## config.mk

```make
export PLATFORM = ihp-sg13g2
export DESIGN_NAME = uart_rx
export DESIGN_NICKNAME = d
export VERILOG_FILES = /design/src/rtl/uart_rx.sv
export SDC_FILE = /design/constraint.sdc
export NUM_CORES = 1
export LEC_CHECK = 0
export BUFFER_PORTS_ARGS = -buffer_cell sg13g2_buf_2
export CELL_PAD_IN_SITES_DETAIL_PLACEMENT = 1
export CELL_PAD_IN_SITES_GLOBAL_PLACEMENT = 2
export CORE_MARGIN = 24
export CORE_UTILIZATION = 43
export DETAILED_ROUTE_END_ITERATION = 10
export PLACE_DENSITY = 0.92
export REMOVE_ABC_BUFFERS = 1
export SLEW_MARGIN = 20
export SYNTH_ARGS = -nofsm -noshare
export SYNTH_HDL_FRONTEND = slang
export SYNTH_SLANG_ARGS = --single-unit
```

## constraint.sdc

```tcl
create_clock -name clk -period 2.75 [get_ports clk]
set_input_delay 0.275 -clock clk [delete_from_list [all_inputs] [get_ports clk]]
set_output_delay 0.275 -clock clk [all_outputs]
set_load 0.05 [all_outputs]
```

## src/rtl/uart_rx.sv

```systemverilog
// uart_rx: UART serial receiver; 8N1 / 8E1 / 8O1 frames, LSB first, mid-bit sampling.
// Ports: clk, rst (sync, active high), rx_in (async serial line), parity_en, parity_type
//        (0 even, 1 odd), data, data_valid (1-cycle strobe), parity_error, stop_error, busy.
module uart_rx #(
    parameter int CLKS_PER_BIT = 8
) (
    input  logic       clk,
    input  logic       rst,
    input  logic       rx_in,
    input  logic       parity_en,
    input  logic       parity_type,
    output logic [7:0] data,
    output logic       data_valid,
    output logic       parity_error,
    output logic       stop_error,
    output logic       busy
);

    localparam int CW = $clog2(CLKS_PER_BIT);
    localparam logic [CW-1:0] HALF_M1 = CW'(CLKS_PER_BIT / 2 - 1);
    localparam logic [CW-1:0] FULL_M1 = CW'(CLKS_PER_BIT - 1);

    typedef enum logic [2:0] {
        IDLE,
        START,
        DATA,
        PARITY,
        STOP,
        WAIT_HIGH
    } state_t;

    state_t        state;
    logic          sync1;
    logic          rx_s;
    logic [CW-1:0] clk_cnt;
    logic [2:0]    bit_cnt;
    logic [7:0]    shreg;
    logic          par_en_l;
    logic          par_type_l;
    logic          par_err;

    // Two-flop synchronizer; idles high so reset never looks like a start bit.
    always_ff @(posedge clk) begin
        if (rst) begin
            sync1 <= 1'b1;
            rx_s  <= 1'b1;
        end else begin
            sync1 <= rx_in;
            rx_s  <= sync1;
        end
    end

    always_ff @(posedge clk) begin
        if (rst) begin
            state        <= IDLE;
            clk_cnt      <= '0;
            bit_cnt      <= '0;
            shreg        <= '0;
            par_en_l     <= 1'b0;
            par_type_l   <= 1'b0;
            par_err      <= 1'b0;
            data         <= '0;
            data_valid   <= 1'b0;
            parity_error <= 1'b0;
            stop_error   <= 1'b0;
            busy         <= 1'b0;
        end else begin
            data_valid <= 1'b0;
            unique case (state)
                IDLE: begin
                    clk_cnt <= '0;
                    if (!rx_s) begin
                        state      <= START;
                        busy       <= 1'b1;
                        par_en_l   <= parity_en;
                        par_type_l <= parity_type;
                        par_err    <= 1'b0;
                    end
                end
                START: begin
                    // Half a bit in: still low means a real start bit.
                    if (clk_cnt == HALF_M1) begin
                        clk_cnt <= '0;
                        if (rx_s) begin
                            state <= IDLE;
                            busy  <= 1'b0;
                        end else begin
                            state   <= DATA;
                            bit_cnt <= '0;
                        end
                    end else begin
                        clk_cnt <= clk_cnt + CW'(1);
                    end
                end
                DATA: begin
                    if (clk_cnt == FULL_M1) begin
                        clk_cnt        <= '0;
                        shreg[bit_cnt] <= rx_s;
                        if (bit_cnt == 3'd7) begin
                            state <= par_en_l ? PARITY : STOP;
                        end else begin
                            bit_cnt <= bit_cnt + 3'd1;
                        end
                    end else begin
                        clk_cnt <= clk_cnt + CW'(1);
                    end
                end
                PARITY: begin
                    if (clk_cnt == FULL_M1) begin
                        clk_cnt <= '0;
                        // Expected bit is ^data (even) or its inverse (odd).
                        par_err <= rx_s ^ (^shreg) ^ par_type_l;
                        state   <= STOP;
                    end else begin
                        clk_cnt <= clk_cnt + CW'(1);
                    end
                end
                STOP: begin
                    if (clk_cnt == FULL_M1) begin
                        clk_cnt      <= '0;
                        data         <= shreg;
                        parity_error <= par_err;
                        stop_error   <= ~rx_s;
                        data_valid   <= 1'b1;
                        if (rx_s) begin
                            state <= IDLE;
                            busy  <= 1'b0;
                        end else begin
                            state <= WAIT_HIGH;
                        end
                    end else begin
                        clk_cnt <= clk_cnt + CW'(1);
                    end
                end
                WAIT_HIGH: begin
                    // A held-low (break) line must not be re-read as a start bit.
                    if (rx_s) begin
                        state <= IDLE;
                        busy  <= 1'b0;
                    end
                end
                default: begin
                    state <= IDLE;
                    busy  <= 1'b0;
                end
            endcase
        end
    end

endmodule

```

==> out/qor.csv, run 1 <==
metric;value;unit
status;completed;
required;2.86;ns
grt_remaining_overflow;0;
yosys.area.top_type;dfrbpq_1;
finalCritPeriodShare;0.4925;
nets;267;
grt_max_degree;9;
finalWirelength;5.910;mm
core_area;0.007265;mm2
area_growth;15.59;%
crit_type;flip-flop to flip-flop;
grt_pass1_wl;9.547;mm
postCtsSetupBuffers;0;
p_comb_frac;0.047;
swShare;0.1638;
cp_num_buf_inv;0;
clk_pin_slew_worst_paths;0.04;ns
num_antenna_cells;0;
hold_buffers;0;
arrival;1.46;ns
netlist_area;0.003306;mm2
ys_warn_count;1;
fin_tns_setup;0;ns
die_h;135.7;um
power_switching;0.0001596;W
pwr-share-clk;0.256;
hold_viol;0;
synth-seq-area-share;0.5039;
drive_gt1_frac;0.1128;
drv_slew;0;
pin_count;17;
first_global_vias;1596;
p_int;0.0008147;W
cts-root-buf;buf_4;
nWellTaps;0;
clk_latency;0.22;ns
avgSynthCellArea;16.37;um2
cp_slowest_cell;nand3_1;
max-cap-violations;0;
die_area;0.01841;mm2
seq_power_share;0.697;
dp.cells;251;
hpwl;4.604;mm
fin_crit;1.354;ns
hold_class;input port to flip-flop;
ir_worst_vdd;1.670;mV
p_leak;201.6;nW
skew;0.007196;ns
htree_levels;3;
initial_core_util;0.4550;
setup.worst_path.end_class;flip-flop;
path_common_cell;nand3_1;
rows;22;
synth.area.top_cells;dfrbpq_1, a21oi_1, nand2_1;
cp_cell_sequence;nand3_1 > nor3_2 > nand3_1 > mux2_1 > and2_1;
report.final.setup_viol;0;
yosysUniqueCellTypes;30;
drv_fanout;0;
drt-initial-drc-count;106;
relSlewSlack;0.8690;
worst_slew_pin_slew;0.3284;ns
drt-pass1-iter-count;4;
wl_per_cell;22.22;um
cts_resized;0;
cp_top_family;simple AND/OR/NAND/NOR gates;
cts.path.max_buffers;2;
fin_cells;266;
yosysTopAreaCellShare;0.5039;
clock-sinks;34;
synthCells;202;
ys_ff_latch;34;
track_usage;0.04743;
p_per_area;255.0;mW/mm2
fmax;738.4;MHz
rsz0062_at_grt;false;
antenna_found_initial;0;
io_buffers;16;
die_x;135.7;um
vias;1470;
drc;0;
crit_path_start_kind;flip-flop;
viasPerCell;5.526;
gp_congestion;0.4482;
critical_path.max_fanout;8;
mostFrequentLayoutCells;dfrbpq_1, tiehi, nand2_1;
cts_buffers;9;
ant_nets;0;
max_stage_delay;0.31;ns
cts_tree;built;
flip-flops by register name, summed over array words and instances, names as in the netlist, 3 cells and up:
signal and flops:
data 8, shreg 8, bit_cnt 3, clk_cnt 3, state 3
cell families (layout without fill, tap and decap cells):
family	after synthesis	in the layout	synth area share
mux	9	9	0.04940
other cells	1	34	0.002195
simple gates	92	92	0.2486
buf+inv	18	49	0.04501
xor+xnor	10	10	0.04391
flops	34	34	0.5039
compound gates	38	38	0.1070
final timing paths:
check | start | to | slack, ns | cells after the start
setup / recovery | clk_cnt[0] | shreg[6] | 1.40 | 5
hold / removal | rx_in | sync1 | 0.22 | 2
setup reg to reg | clk_cnt[0] | shreg[6] | 1.40 | 5
hold reg to reg | sync1 | rx_s | 0.29 | 1
cell usage after synthesis (all sizes together):
cell    count
tiehi       1
xnor2      10
nor3       10
and2        9
nand3      10
nor2b       1
or2         3
a221oi      1
o21ai       6
and4        1
nand2      34
a21oi      29
nand4       2
nor2       10
buf        10
a22oi       2
inv         8
and3        3
mux2        9
nor4        5
nand3b      1
nand2b      3
dfrbpq     34
worst reg2reg max path: stages (launching register included):
cell	delay, ns
dfrbpq_1	0.26
nand3_1	0.31
nor3_2	0.26
nand3_1	0.15
mux2_1	0.17
and2_1	0.08
routing by layer:
| metal | track usage | vias to the layer above | wire length, um |
|---|---|---|---|
| Metal1 | - | 802 | - |
| Metal2 | 0.1137 | 643 | 3073 |
| Metal3 | 0.07775 | 25 | 2681 |
| Metal4 | 0.002545 | 0 | 155 |
| Metal5 | 0 | - | 0 |
layout make-up:
type,count,area (um2)
fillers,516,3444
flip-flops and latches,34,1666
multi-input cells,149,1484
tie cells,34,246.8
repair buffers,26,217.7
clock buffers,9,130.6
inverters,8,43.55
clock inverters,6,32.66
metrics by stage:
step | worst slack [ns] | total power [W] | utilization | hold slack [ns] | cell area, um2
detailed placement | 1.430 | 0.0007316 | 0.5035 | 0.2761 | 3658
floorplan | 1.600 | 0.0007153 | - | 0.2664 | 3440
global route | 1.289 | 0.001007 | 0.5260 | 0.1978 | 3821
finish | 1.396 | 0.0009744 | 0.5260 | 0.2171 | 3821
CTS | 1.408 | 0.0009800 | 0.5260 | 0.2066 | 3821
global placement | 1.450 | 0.0007314 | 0.5035 | 0.2684 | 3658
power by group through the flow:
stage          combinational, W  clock (W)  sequential (W)
2_1_floorplan         0.0000267          0        0.000689
3_3_place_gp          0.0000448          0        0.000687
3_5_place_dp          0.0000447          0        0.000687
4_1_cts               0.0000452   0.000256        0.000679
5_1_grt               0.0000526   0.000275        0.000679
6_report              0.0000462   0.000249        0.000679
No activity file was read; power rests on OpenSTA's default activity.
==> run 2, diff against run 1 <==
CORE_UTILIZATION = 39   (was 43)
PLACE_DENSITY = 0.85   (was 0.92)
clock period = 1.3 ns   (was 2.75 ns; I/O delays follow)
==> run 2 against run 1 <==
Combinational power up 120%. Routed wire length up 2.1%. Utilization shrank 3.2 points. Clock power is 120% higher. Register-to-register slack lost 1.3 ns. Largest cell class unchanged. Sequential cell count unchanged. Sequential share of layout area fell by 1.2 points. Worst hold slack worse by 0.15 ns. First-iteration DRC count is 36% higher. Clock-buffer cell count stayed put. Setup slack worse by 1.3 ns. Sequential power increased by 110%.
==> out/qor.csv, run 2 (synthesized netlist as in run 1, its figures left out) <==
metric;value;unit;change
status;completed;;
hold_class;input port to flip-flop;;
vias;1518;;+3.3%
gp_congestion;0.4761;;+6.2%
io_buffers;16;;unchanged
track_usage;0.04539;;-0.002034
area_growth;18.99;%;
reg_top3;data (8), shreg (8);;
worst-path-stages;6;;+1
cp_num_buf_inv;1;;+1
crit_type;flip-flop to flip-flop;;
fin_crit;1.164;ns;-0.1906 ns
clk_latency;0.23;ns;about the same
nFillCells;573;;+11%
relSlewSlack;0.9022;;+0.03318
worst_slew_pin_slew;0.2452;ns;-0.08321 ns
die_x;140.1;um;+3.2%
cts_buffers;9;;unchanged
min_from;rx_in;;
rows;23;;+4.5%
grt_max_degree;9;;unchanged
crit_path_start_kind;flip-flop;;
critical_path.max_fanout;8;;unchanged
pin_count;17;;unchanged
initial_core_util;0.4148;;-0.04029
first_global_vias;1590;;-0.38%
num_antenna_cells;0;;unchanged
cp_top_family;compound AO/OA/AOI/OAI gates;;
hold_viol;0;;unchanged
htree_levels;3;;unchanged
required;1.40;ns;-1.46 ns
report.final.setup_viol;0;;unchanged
path_common_cell;a21oi_1;;
finalPower;0.002076;W;+110%
die_h;140.1;um;+3.2%
finalWirelength;6.036;mm;+2.1%
drv_slew;0;;unchanged
clock-sinks;34;;unchanged
p_leak;236.8;nW;+17%
drt-pass1-iter-count;4;;unchanged
finalCritPeriodShare;0.8952;;+0.4027
fmax;859.3;MHz;+16%
ant_nets;0;;unchanged
arrival;1.26;ns;-0.20 ns
r2r-start;state[1];;
max_stage_delay;0.25;ns;-0.06 ns
cts.path.max_buffers;2;;unchanged
fin_cells;279;;+4.9%
antenna_found_initial;0;;unchanged
crit_start;state[1];;
grt_remaining_overflow;0;;unchanged
cts-root-buf;buf_4;;
dp.cells;262;;+4.4%
clk_pin_slew_worst_paths;0.04;ns;about the same
p_per_area;527.7;mW/mm2;+110%
drt-initial-drc-count;144;;+36%
wl_per_cell;21.63;um;-2.6%
die_area;0.01962;mm2;+6.6%
viasPerCell;5.441;;-1.5%
grt_pass1_wl;9.792;mm;+2.6%
cts_resized;0;;unchanged
rsz0062_at_grt;false;;
core_area;0.007971;mm2;+9.7%
drc;0;;unchanged
drv_fanout;0;;unchanged
cp_cell_sequence;buf_1 > nand2b_1 > nor3_1 > a21oi_1 > o21ai_1 > a21oi_1;;
cp_slowest_cell;dfrbpq_1;;
nWellTaps;0;;unchanged
max-cap-violations;0;;unchanged
worstRegToRegCells;6;;+1
setup.worst_path.end_class;flip-flop;;
nets;280;;+4.9%
mostFrequentLayoutCells;dfrbpq_1, tiehi, nand2_1;;
fin_util;0.4935;;-0.03246
hold_path_depth;2;;unchanged
ir_worst_vdd;3.510;mV;+110%
drive_gt1_frac;0.1219;;+0.009082
cts_tree;built;;
skew;0.006480;ns;-0.0007164 ns
hpwl;4.691;mm;+1.9%
fin_tns_setup;0;ns;unchanged
==> run 2: cell count changes in the layout (fill, tap and decap cells not counted), sizes merged <==
cell,previous run,this run
buf,35,48
==> run 2: worst paths after layout <==
| path | slack (ns) | end |
|---|---|---|
| worst max-delay path | 0.14 | bit_cnt[1] |
| worst min-delay path | 0.07 | sync1 |
| worst max register to register | 0.14 | bit_cnt[1] |
| worst min register to register | 0.29 | rx_s |
==> run 2: area by class of cell <==
type	instances	area, um2	share of cell area
Inverter	8	43.55	0.01107
Clock inverter	6	32.66	0.008303
Sequential cell	34	1666	0.4234
Clock buffer	9	130.6	0.03321
Tie cell	34	246.8	0.06273
Multi-Input combinational cell	149	1484	0.3773
Timing Repair Buffer	39	330.2	0.08395
==> run 2: stage by stage <==
step	worst slack [ns]	hold WS [ns]	cell area (um2)
2_1_floorplan	0.1495	0.1827	3440
3_3_place_gp	0.1363	0.2675	3741
3_5_place_dp	0.08727	0.2748	3741
4_1_cts	0.06649	0.06025	3905
5_1_grt	0.05592	0.05038	3934
6_report	0.1363	0.07104	3934
==> run 2: repair_timing <==
| item | in CTS | in global routing |
|---|---|---|
| hold buffers | 0 | 0 |
| setup endpoints to repair | 0 | 10 |
| setup buffers | 0 | 2 |
| hold endpoints to repair | 0 | 0 |
==> run 2: report_power, final <==
group,switching [W],internal (W),total [W]
sequential,0.0000113,0.00142,0.00144
clock,0.000269,0.000267,0.000537
combinational,0.0000673,0.0000359,0.000103
total,0.000348,0.00173,0.00208
==> run 2: metal layers <==
layer   up-vias  wire, um  track usage
Metal2      665      3249       0.1174
Metal4        2        79            0
Metal3       16      2700      0.06973
Metal5        -         6            0
Metal1      835         -            -
==> run 3, diff against run 2 <==
PLACE_DENSITY = unset   (was 0.85)
PLACE_DENSITY_LB_ADDON = 0.1   (was unset)
clock period = 1.1 ns   (was 1.3 ns; I/O delays follow)
==> run 3 against run 2 <==
Total power grew 19%. Combinational power rose by 29%. Die area did not move. Sequential cell count did not move. Cell count rose by 5.0%. First-iteration DRC count up 2.1%.
==> out/qor.csv, run 3 (synthesized netlist as in run 1, its figures left out) <==
metric;value;unit;change
viasPerCell;5.406;;-0.64%
critical_path.max_fanout;6;;-2
worst_slew_pin_slew;0.1762;ns;-0.06896 ns
rsz0062_at_grt;true;;
clk_latency;0.23;ns;about the same
drive_gt1_frac;0.1809;;+0.05902
min_from;rx_in;;
final_common_cell;tiehi;;
hpwl;5.115;mm;+9.0%
drc;0;;unchanged
cts-root-buf;buf_4;;
grt_remaining_overflow;0;;unchanged
cts_tree;built;;
die_area;0.01962;mm2;unchanged
max-cap-violations;0;;unchanged
final_area;0.004110;mm2;+4.5%
track_usage;0.04888;;+0.003488
io_buffers;16;;unchanged
initial_core_util;0.4148;;unchanged
vias;1584;;+4.3%
relSlewSlack;0.9297;;+0.02751
fmax;917.4;MHz;+6.8%
drt-pass1-iter-count;4;;unchanged
report.final.setup_viol;0;;unchanged
rows;23;;unchanged
drv_fanout;0;;unchanged
setup.worst_path.end_class;flip-flop;;
cts_buffers;9;;unchanged
clk_pin_slew_worst_paths;0.05;ns;about the same
grt_max_degree;9;;unchanged
antenna_found_initial;0;;unchanged
pin_count;17;;unchanged
drv_slew;0;;unchanged
drt-initial-drc-count;147;;+2.1%
placed_area;0.003810;mm2;+1.8%
mostFrequentLayoutCells;tiehi, nand2_1, a21oi_1;;
r2r-start;clk_cnt[2];;
status;completed;;
ant_nets;0;;unchanged
holdWs;0.05539;ns;-0.01565 ns
skew;0.01385;ns;+0.007366 ns
reg_top3;data (8), shreg (8);;
first_global_vias;1741;;+9.5%
htree_levels;3;;unchanged
crit_start;clk_cnt[2];;
hold_viol;0;;unchanged
fin_crit;1.090;ns;-0.07369 ns
cts.path.max_buffers;2;;unchanged
finalWirelength;6.728;mm;+11%
finalCritPeriodShare;0.9909;;+0.09577
crit_path_start_kind;flip-flop;;
die_x;140.1;um;unchanged
gp_congestion;0.4790;;+0.61%
die_h;140.1;um;unchanged
num_antenna_cells;0;;unchanged
hold_class;input port to flip-flop;;
p_per_area;602.1;mW/mm2;+14%
grt_pass1_wl;10.71;mm;+9.4%
crit_type;flip-flop to flip-flop;;
nWellTaps;0;;unchanged
ir_worst_vdd;5.876;mV;+67%
nets;294;;+5.0%
core_area;0.007971;mm2;unchanged
area_growth;24.31;%;
wl_per_cell;22.96;um;+6.1%
p_leak;226.9;nW;-4.2%
required;1.20;ns;-0.20 ns
arrival;1.19;ns;-0.07 ns
clock-sinks;34;;unchanged
[run 3: cell types whose count changed in the layout (fill, tap and decap cells not counted), moves of 2 or more]
cell / delta
buf_1: +8
nor4_1: -2
dfrbpq_1: -6
nor4_2: +2
dfrbpq_2: +6
nor3_2: +2
nor3_1: -2
buf_2: +6
[run 3: layout make-up]
class / count / area [um2]
inverter: 8 / 43.55
timing repair buffer: 53 / 451.8
sequential: 34 / 1677
fill: 568 / 3861
multi-input combinational: 149 / 1528
clock buffer: 9 / 130.6
clock inverter: 6 / 32.66
tie: 34 / 246.8
[run 3: power breakdown]
group	internal [W]	switching (W)
combinational	0.0000476	0.0000854
clock	0.000316	0.000325
sequential	0.00169	0.0000148
[run 3: metrics by stage]
| step | total power (W) | instances | util | TNS, ns | worst slack (ns) |
|---|---|---|---|---|---|
| 3_5_place_dp | 0.001840 | 271 | 0.4780 | -0.08481 | -0.01572 |
| 2_1_floorplan | 0.001788 | 225 | - | -0.1614 | -0.05049 |
| 3_3_place_gp | 0.001836 | 271 | 0.4780 | -0.1033 | -0.01882 |
| 5_1_grt | 0.002572 | 293 | 0.5156 | -0.1718 | -0.05222 |
| 4_1_cts | 0.002484 | 291 | 0.5044 | 0 | 0.006716 |
| 6_report | 0.002475 | 293 | 0.5156 | 0 | 0.009973 |
[run 3: worst paths after layout]
check / endpoint / cells after the start / slack, ns
setup / recovery: shreg[5] / 6 / 0.01
hold / removal: sync1 / 2 / 0.06
setup reg to reg: shreg[5] / 6 / 0.01
hold reg to reg: rx_s / 1 / 0.29
[run 3: repair_timing]
item | 4_1_cts | 5_1_grt
pin swaps | 4 | 5
hold buffers | 0 | 0
setup buffers | 5 | 2
setup endpoints to repair | 10 | 22
gates resized for setup | 2 | 18
[run 3: routing by layer]
metal / GRT usage / part of all wire / wire length (um) / vias up
Metal1: - / - / - / 859
Metal2: 0.1219 / 0.55 / 3670 / 705
Metal3: 0.07856 / 0.44 / 2947 / 20
Metal4: 0 / 0.016 / 110 / 0
Metal5: 0 / 0 / 0 / -
[run 3: critical path: stages (launching register included)]
cell and delay [ns]:
dfrbpq_2 0.22, nand3_1 0.09, buf_2 0.12, nor3_2 0.15
nand3_1 0.13, mux2_1 0.15, and2_1 0.09
